$ cat config.mk
export PLATFORM = ihp-sg13g2
export DESIGN_NAME = ext_storage_spi_ctrl
export DESIGN_NICKNAME = d
export VERILOG_FILES = /design/src/rtl/ext_storage_spi_ctrl.sv
export SDC_FILE = /design/constraint.sdc
export NUM_CORES = 1
export LEC_CHECK = 0
export ABC_AREA = 0
export BUFFER_PORTS_ARGS = -buffer_cell sg13g2_buf_2
export CAP_MARGIN = 20
export CORE_ASPECT_RATIO = 2
export CORE_MARGIN = 20
export CORE_UTILIZATION = 45
export CTS_BUF_LIST = sg13g2_buf_4 sg13g2_buf_8
export CTS_CLUSTER_SIZE = 5
export DETAILED_ROUTE_END_ITERATION = 6
export GPL_TIMING_DRIVEN = 0
export PLACE_DENSITY = 0.76
export REMOVE_ABC_BUFFERS = 1
export SLEW_MARGIN = 20
export SYNTH_ARGS = -nofsm -noshare
export SYNTH_HDL_FRONTEND = slang
export SYNTH_SLANG_ARGS = --single-unit
export TNS_END_PERCENT = 10
$ cat constraint.sdc
create_clock -name clk -period 1.15 [get_ports clk]
set_input_delay 0.345 -clock clk [delete_from_list [all_inputs] [get_ports clk]]
set_output_delay 0.345 -clock clk [all_outputs]
set_load 0.05 [all_outputs]
$ cat src/rtl/ext_storage_spi_ctrl.sv
// ext_storage_spi_ctrl: SPI mode-0 flash word reader issuing READ (0x03), a 24-bit address,
// then clocking in a 32-bit word that is assembled little-endian.
module ext_storage_spi_ctrl #(
    parameter int CLK_DIV = 2
) (
    input  logic        clk,
    input  logic        rst,
    input  logic        req_i,
    input  logic [23:0] addr_i,
    output logic        ready_o,
    output logic        rvalid_o,
    output logic [31:0] rdata_o,
    output logic        external_storage_spi_cs_n,
    output logic        external_storage_spi_sck,
    output logic        external_storage_spi_mosi,
    input  logic        external_storage_spi_miso
);
    typedef enum logic [2:0] {IDLE, CMD, ADDR, DATA, DONE} state_t;
    localparam logic [7:0] HC_MAX = 8'(CLK_DIV - 1);
    state_t      state, state_nx;
    logic [7:0]  hc;
    logic [5:0]  bit_cnt;
    logic [31:0] tx, rx;
    logic        sck, busy, half_end, bit_end;
    always_ff @(posedge clk) begin
        state <= !rst ? IDLE : state_nx;
    end
    always_comb begin
        state_nx = (state == IDLE && req_i)                       ? CMD  :
                   (state == CMD  && bit_end && bit_cnt == 6'd7)  ? ADDR :
                   (state == ADDR && bit_end && bit_cnt == 6'd31) ? DATA :
                   (state == DATA && bit_end && bit_cnt == 6'd63) ? DONE :
                   (state == DONE)                                ? IDLE : state;
    end
    always_comb begin
        busy                      = state inside {CMD, ADDR, DATA};
        half_end                  = busy && hc == HC_MAX;
        bit_end                   = half_end && sck;
        ready_o                   = state == IDLE;
        rvalid_o                  = state == DONE;
        external_storage_spi_cs_n = !busy;
        external_storage_spi_sck  = sck;
        external_storage_spi_mosi = tx[31];
    end
    // tx holds opcode+address and drains to zero, so MOSI is 0 through DATA and when idle
    always_ff @(posedge clk) begin
        if (!rst) begin
            hc      <= '0;
            bit_cnt <= '0;
            sck     <= 1'b0;
            tx      <= '0;
            rx      <= '0;
            rdata_o <= '0;
        end else if (state == IDLE && req_i) begin
            hc      <= '0;
            bit_cnt <= '0;
            sck     <= 1'b0;
            tx      <= {8'h03, addr_i};
        end else if (busy) begin
            hc <= half_end ? 8'd0 : hc + 8'd1;
            if (half_end) sck <= !sck;
            if (half_end && !sck) rx <= {rx[30:0], external_storage_spi_miso};
            if (bit_end) begin
                tx      <= {tx[30:0], 1'b0};
                bit_cnt <= bit_cnt + 6'd1;
            end
            if (bit_end && state == DATA && bit_cnt == 6'd63)
                rdata_o <= {rx[7:0], rx[15:8], rx[23:16], rx[31:24]};
        end
    end
endmodule

[Word-level counts from Yosys, hierarchy flattened]
Cells that the tools add are included.
Cells by class
  bitwise gates (word level): 2
  equal/unequal tests: 8
  reduce and logical (&&, ||, !) cells: 26
  add/sub/neg operators: 2
  muxes and demuxes: 9
Operator list (number)
  2-to-1 mux 26 bit: 3
  logical AND 1 bit: 10
  adder 8 x 1 -> 8 bit (second input constant): 1
  equality test 8 x 1 -> 1 bit (second input constant): 1
  2-to-1 mux 8 bit: 1
  adder 6 x 1 -> 6 bit (second input constant): 1
  equality test 3 x 2 -> 1 bit (second input constant): 2
  equality test 6 x 3 -> 1 bit (second input constant): 1
  equality test 6 x 5 -> 1 bit (second input constant): 1
  equality test 6 bit (second input constant): 1
  2-to-1 mux 3 bit: 2
  AND reduction 2 bit: 3
  AND reduction 3 bit: 2
  nonzero test 2 bit: 3
  nonzero test 5 bit: 1
  2-to-1 mux 2 bit: 2
  nonzero test 4 bit: 1
  OR reduction 4 bit: 1
  equality test 3 x 1 -> 1 bit (second input constant): 1
  equality test 3 bit (second input constant): 1
  logical NOT 3 bit: 1
  nonzero test 3 bit: 1
  logical NOT 1 bit: 2
  NOT 1 bit: 2
  2 further kinds: 2
Storage, ports and cells
  register bits after elaboration: 114
  word-level logic and storage cells: 57

[Logic depth before layout (Yosys ltp)]
Gate-level depths: netlist (run 1).
  word-level depth: 10
  mapped depth: 9

[Worst setup path after synthesis (run 1)]
OpenSTA, ideal clock, no wires.
  path kind: reg2reg
  start point: reg state[0]
  end point: reg tx[10]
  library setup time: 124 ps
  cell stages (with the launch flop): 8
  slack: -396 ps
  data arrival time: 1422 ps
  required time: 1026 ps
  cells stage by stage: dfrbpq_1 > buf_2 > nor3_1 > and2_1 > buf_2 > buf_1 > a21oi_1 > a21oi_1
Between the ends
  elaborated cells on any way between the ends: 12
  classes of those cells: eq/ne (3); mux (1); reduce/logical (8)
RTL lines
  start: declaration: line 20  | state_t state, state_nx;
  start signal: assignment: line 26  | state <= !rst ? IDLE : state_nx;
  logical NOT 3 bit *
  named net ready_o: line 10  | output logic ready_o,
  logical AND 1 bit *: line 54  | end else if (state == IDLE && req_i) begin
  nonzero test 2 bit (no line)
  AND reduction 2 bit (no line)
  end signal: assignment: line 58  | tx <= {8'h03, addr_i};
  end signal: assignment: line 64  | tx <= {tx[30:0], 1'b0};
  end: declaration: line 23  | logic [31:0] tx, rx;
Mark *: on every way through the listed nets, which the timed path passes. The rest lies on a longest branch.
A chain may end at the register's enable or synchronous reset.

[Worst setup path in the final report (run 1)]
  start point: reg hc[7]
  end point: reg rdata_o[31]
Between the ends
  cells in the longest elaborated chain, start to end: 6
RTL lines
  start: declaration: line 21  | logic [7:0] hc;
  start signal: assignment: line 60  | hc <= half_end ? 8'd0 : hc + 8'd1;
  equality test 8 x 1 -> 1 bit: line 37  | half_end = busy && hc == HC_MAX;
  logical AND 1 bit: line 37
  logical AND 1 bit: line 38  | bit_end = half_end && sck;
  logical AND 1 bit (2 in a row): line 67  | if (bit_end && state == DATA && bit_cnt == 6'd63)
  AND reduction 3 bit (no line)
  end signal: assignment: line 68  | rdata_o <= {rx[7:0], rx[15:8], rx[23:16], rx[31:24]};
  end: declaration: line 12  | output logic [31:0] rdata_o,
No other way between the ends.

==> results of run 1 <==
==> synth_stat cells <==
master and number:
dfrbpq_1 114, nand2_1 65, o21ai_1 59, and2_1 46
a21oi_1 44, nand2b_1 33, mux2_1 32, nor2_1 26
buf_1 21, buf_2 17, a221oi_1 9, xor2_1 9
nand3_1 8, nand4_1 7, inv_1 4, nor3_1 4
xnor2_1 4, buf_4 3, buf_8 3, or4_1 3
a21o_1 2, nor3_2 2, nor4_1 2, or2_1 2
and3_1 1, and4_1 1, nand2_2 1, nand2b_2 1
nor2_2 1, nor4_2 1, tiehi 1
==> registers in the layout, summed over array words and instances, names as in the netlist <==
| register | flops |
|---|---|
| bit_cnt | 6 |
| external_storage_spi_sck | 1 |
| hc | 8 |
| rdata_o | 32 |
| rx | 32 |
| state | 3 |
| tx | 32 |
==> final cells by class <==
type | count | area [µm²]
fill | 1030 | 7780
sequential | 114 | 5600
multi-input combinational | 363 | 3720
timing repair buffer | 149 | 1890
clock buffer | 49 | 1160
tie | 114 | 827
clock inverter | 14 | 76.2
inverter | 4 | 21.8
==> power groups by stage <==
stage | registers, mW | clock network (mW) | logic [mW]
2_1_floorplan | 5.53 | 0 | 0.157
3_3_place_gp | 5.53 | 0 | 0.258
3_5_place_dp | 5.53 | 0 | 0.294
4_1_cts | 5.50 | 4.63 | 0.319
5_1_grt | 5.50 | 4.86 | 0.401
6_report | 5.50 | 4.60 | 0.361
==> kinds of logic after synthesis <==
family                 after synthesis  share of synthesized area
flip-flops                         114                      0.578
AO/OA/AOI/OAI                      114                      0.113
AND/OR/NAND/NOR                    204                      0.183
XOR/XNOR                            13                     0.0195
multiplexers                        32                     0.0601
buffers and inverters               48                     0.0458
other                                1                   0.000751
==> what timing repair did <==
item                       CTS  global route
setup endpoints to repair  118           111
pin swaps                   34            27
gates resized for setup     87            42
setup buffers               25             9
==> per-stage QoR <==
step           utilization  instance area, µm²  cells
2_1_floorplan            -               10100    595
3_3_place_gp         0.505               10600    659
3_5_place_dp         0.524               11000    714
4_1_cts              0.613               12900    798
5_1_grt              0.631               13300    807
6_report             0.631               13300    807
==> metal layers <==
| layer | part of all wire | up-vias | global-route usage |
|---|---|---|---|
| Metal4 | 0.052 | 0 | 0.00166 |
| Metal2 | 0.57 | 2016 | 0.212 |
| Metal5 | 0 | - | 0 |
| Metal1 | - | 2314 | - |
| Metal3 | 0.38 | 157 | 0.103 |
==> worst reg2reg max path, stage delays in order, from the launching register on <==
cell and delay [ps]:
dfrbpq_1 170, or4_1 230, nor3_2 120, buf_8 110, nand4_1 150, buf_4 150, buf_16 90, buf_16 80
mux2_1 130, and2_1 90
==> final timing paths <==
path | start | end | slack (ps) | cells past startpoint
worst max-delay path | hc[7] | rdata_o[31] | -290 | 9
worst min-delay path | external_storage_spi_miso | rx[0] | 230 | 3
worst max register to register | hc[7] | rdata_o[31] | -290 | 9
worst min register to register | tx[17] | tx[17] | 290 | 2
==> flow_summary.toml, run 1 <==
[timing]
min_period_ps = 1440
fin_worst_skew_ps = 6.65
grt_setup_unrepaired = "yes"
drv_fanout = 1
relSlewSlack = 0.918
setup_slack_ps = -289
fin_tns_setup_ps = -19260
finalMaxSlewViolations = 0
fmax_ghz = 0.695
setup_viol_count_final = 109
holdWs_ps = 230
finalCritPeriodShare = 1.25
tightest_slew_ps = 206
finalHoldViolCount = 0

[power]
swShare = 0.164
combPwrFrac = 0.034
p_sw_mw = 1.71
power_mw = 10.5
worst_ir_drop_vdd_v = 0.00814
power_density_nw_per_um2 = 787
clockPowerShare = 0.440
p_int_mw = 8.75
p_leak_nw = 586
p_seq_frac = 0.526

[setup_path]
cpPeakStageDelay_ps = 230
criticalPathCategory = "register to register"
cp_top_family = "simple AND/OR/NAND/NOR gates"
cp_common_cell = "buf_16"
slowest_stage = "or4_1"
worstPathMaxFanout = 8
cp_cell_sequence = "or4_1 > nor3_2 > buf_8 > nand4_1 > buf_4 > buf_16 > buf_16 > mux2_1 > and2_1"
end_kind = "register"
required_ps = 1330
worst_setup_path_start_kind = "register"
cp_num_buf_inv = 4
arrival_ps = 1620

[layout]
final_common_cell = "tiehi"
fin_nets = 823
drive_gt1_frac = 0.237
layout_common_cells = "tiehi (114), dfrbpq_1 (108), buf_2 (72), buf_8 (68), nand2_1 (61)"
antenna_cells = 0
area_growth_pct = 37.5

[worst_hold_path]
hp-class = "primary input to register"

[route]
drc = 0
wl_metal4_um = 1030
vias = 4487
wirelength_um = 19900
ant_nets = 0
dr_wl_metal3_um = 7610
drt_iter0_markers = 263
wl_metal2_um = 11300
vias_per_cell = 5.56
dr.pass1.iters = 4
wl_per_cell_um = 24.7

[global_routing]
grt_usage = 0.0763
grt_max_degree = 17
grt_overflow_total = 0
grt_pass1_vias = 4478
antenna_found_initial = 0
grt_pass1_wl_um = 30100

[yosys]
syn_area_per_cell_um2 = 18.4
synth_area_um2 = 9660
yosysUniqueCellTypes = 31
postSynthCellCount = 526
ys_seq_area_frac = 0.578
synth_seq_cells = 114
yosys_warnings = 1
synth_area_leaders = "dfrbpq_1 (58%), mux2_1 (6.0%), o21ai_1 (5.5%)"
yosysTopAreaCell = "dfrbpq_1"
synth_top_area_share = 0.578

[clock_network]
clkSinkCount = 114
cts_made_buffers = 49
cts_tree = "done"
clockRootBuffer = "buf_8"
cts-htree-levels = 5
holdBufCountCts = 0
cts.clk_slew.worst_paths_ps = 20
clk_path_buf_depth = 3
clock_latency_ps = 300

[floorplanning]
ioPinCount = 65
die_x_um = 144
initial_core_util = 0.458
die_area_um2 = 35500
n_tap_cell = 0
coreArea_um2 = 21100
rows = 54
fp.dieH_um = 247

[flow_run]
cap_violations = 0

[place]
hpwl_um = 13700
io_buffers = 64
place_congestion = 0.497
post-place-ws_ps = -903

[status]
status = "finished with violations"
violations = "fanout limit, setup timing"
Power figures use the tool's default switching activity.
==> run 2: changes to the inputs <==
--- a/config.mk
+++ b/config.mk
@@ -12,11 +12,9 @@
 export CORE_MARGIN = 20
 export CORE_UTILIZATION = 45
 export CTS_BUF_LIST = sg13g2_buf_4 sg13g2_buf_8
-export CTS_CLUSTER_SIZE = 5
 export DETAILED_ROUTE_END_ITERATION = 6
 export GPL_TIMING_DRIVEN = 0
 export PLACE_DENSITY = 0.76
-export REMOVE_ABC_BUFFERS = 1
 export SLEW_MARGIN = 20
 export SYNTH_ARGS = -nofsm -noshare
 export SYNTH_HDL_FRONTEND = slang
==> run 2 against run 1 <==
Effect of this change:
- the run still ends with fanout limit, setup timing unresolved
- global-route usage is 0.88 points higher
- sequential share of layout area is 0.56 points lower
- setup slack worse by 68 ps
- fmax is 4.5% lower
- total power is 0.44% higher
- final cell count is 2.0% higher
- highest routed layer unchanged
==> flow_summary.toml, run 2 (synthesis results as in run 1) <==
[setup_path]
end_kind = "register"
worst_setup_path_start_kind = "register"
arrival_ps = 1670
cp_cell_sequence = "or4_1 > nor3_2 > buf_2 > buf_8 > nand3_1 > buf_2 > buf_8 > buf_16 > buf_16 > buf_16 > nand2b_1 > o21ai_1"
slowest_stage = "or4_1"
cpPeakStageDelay_ps = 230
cp_common_cell = "buf_16"
criticalPathCategory = "register to register"
worstPathMaxFanout = 8
required_ps = 1320

[route]
dr_wl_metal3_um = 7630
wirelength_um = 21600
wl_per_cell_um = 26.3
wl_metal4_um = 1120
vias_per_cell = 5.74
ant_nets = 0
vias = 4722
drt_iter0_markers = 327
dr.pass1.iters = 4
wl_metal2_um = 12900
drc = 0

[layout]
nFillCells = 998
final_common_cell = "tiehi"
antenna_cells = 0
top_regs = "rdata_o (32), rx (32), tx (32)"
area_growth_pct = 39.4
drive_gt1_frac = 0.222
fin_nets = 839
layout_common_cells = "tiehi (114), dfrbpq_1 (109), buf_2 (81), buf_8 (66), nand2_1 (65)"
final_util = 0.639

[floorplanning]
ioPinCount = 65
rows = 54
coreArea_um2 = 21100
initial_core_util = 0.458
fp.dieH_um = 247
die_x_um = 144
die_area_um2 = 35500
n_tap_cell = 0

[power]
swShare = 0.165
combPwrFrac = 0.038
p_leak_nw = 584
p_sw_mw = 1.74
power_density_nw_per_um2 = 780
clockPowerShare = 0.439
p_seq_frac = 0.523
worst_ir_drop_vdd_v = 0.00726
p_int_mw = 8.77

[timing]
setup_slack_ps = -357
finalCritPeriodShare = 1.31
drv_fanout = 1
fmax_ghz = 0.663
tightest_slew_ps = 250
finalMaxSlewViolations = 0
setup_viol_count_final = 105
grt_setup_unrepaired = "yes"
finalHoldViolCount = 0
min_period_ps = 1510
fin_worst_skew_ps = 11.8
relSlewSlack = 0.900

[global_routing]
grt_overflow_total = 0
antenna_found_initial = 0
grt_usage = 0.0851
grt_max_degree = 17
grt_pass1_wl_um = 32900
grt_pass1_vias = 4636

[place]
hpwl_um = 15500
place_congestion = 0.510
post-place-ws_ps = -711
io_buffers = 63

[clock_network]
clock_latency_ps = 300
clk_path_buf_depth = 3
cts.clk_slew.worst_paths_ps = 20
cts_tree = "done"
clkSinkCount = 114
clockRootBuffer = "buf_8"
cts-htree-levels = 5
cts_made_buffers = 49

[status]
status = "finished with violations"
violations = "fanout limit, setup timing"

[worst_hold_path]
hp-class = "primary input to register"

[flow_run]
cap_violations = 0
run 2: critical path, delay by kind of cell (launching register included):
kind	cells	cell delay, ps
flip-flops	1	180
buffers and inverters	7	620
AND/OR/NAND/NOR	4	490
AO/OA/AOI/OAI	1	80
run 2: cell type report:
class	instances	area (µm²)	area share
flip-flops and latches	114	5590	0.416
multi-input cells	363	3640	0.270
repair buffers	121	1490	0.111
clock buffers	49	1160	0.0859
tie cells	114	827	0.0615
plain buffers	44	655	0.0487
clock inverters	14	76.2	0.00566
inverters	4	23.6	0.00175
run 2: per-layer routing:
metal	vias to the layer above	part of all wire	global-route usage
Metal3	157	0.35	0.105
Metal4	0	0.052	0.00268
Metal1	2347	-	-
Metal2	2218	0.60	0.247
Metal5	-	0	0
run 2: path summary, 6_finish.rpt:
kind	start	endpoint	slack, ps	depth (start not counted)
worst max-delay path	hc[4]	rx[22]	-360	12
worst min-delay path	external_storage_spi_miso	rx[0]	250	3
worst max register to register	hc[4]	rx[22]	-360	12
worst min register to register	rx[31]	rx[31]	290	2
run 2: power groups by stage:
| stage | logic [mW] | clock network (mW) | registers (mW) |
|---|---|---|---|
| after floorplan | 0.200 | 0 | 5.53 |
| after global placement | 0.292 | 0 | 5.53 |
| after detailed placement | 0.320 | 0 | 5.54 |
| after CTS | 0.374 | 4.62 | 5.50 |
| after global routing | 0.433 | 4.84 | 5.50 |
| final | 0.397 | 4.61 | 5.50 |
run 2: timing repair:
action	CTS	global route
pin swaps	46	8
resized for setup	86	8
setup endpoints to repair	115	117
hold buffers	0	0
setup buffers	20	3
run 2: through the flow:
stage / instances / instance area [µm²] / hold WS, ps / power (mW) / TNS [ps]
finish: 823 / 13500 / 245 / 10.5 / -25770
global route: 823 / 13500 / 218 / 10.8 / -33650
CTS: 820 / 13400 / 220 / 10.5 / -21080
detailed placement: 737 / 11300 / 285 / 5.86 / -53410
global placement: 702 / 11100 / 278 / 5.82 / -22970
floorplan: 639 / 10500 / 266 / 5.73 / -4690
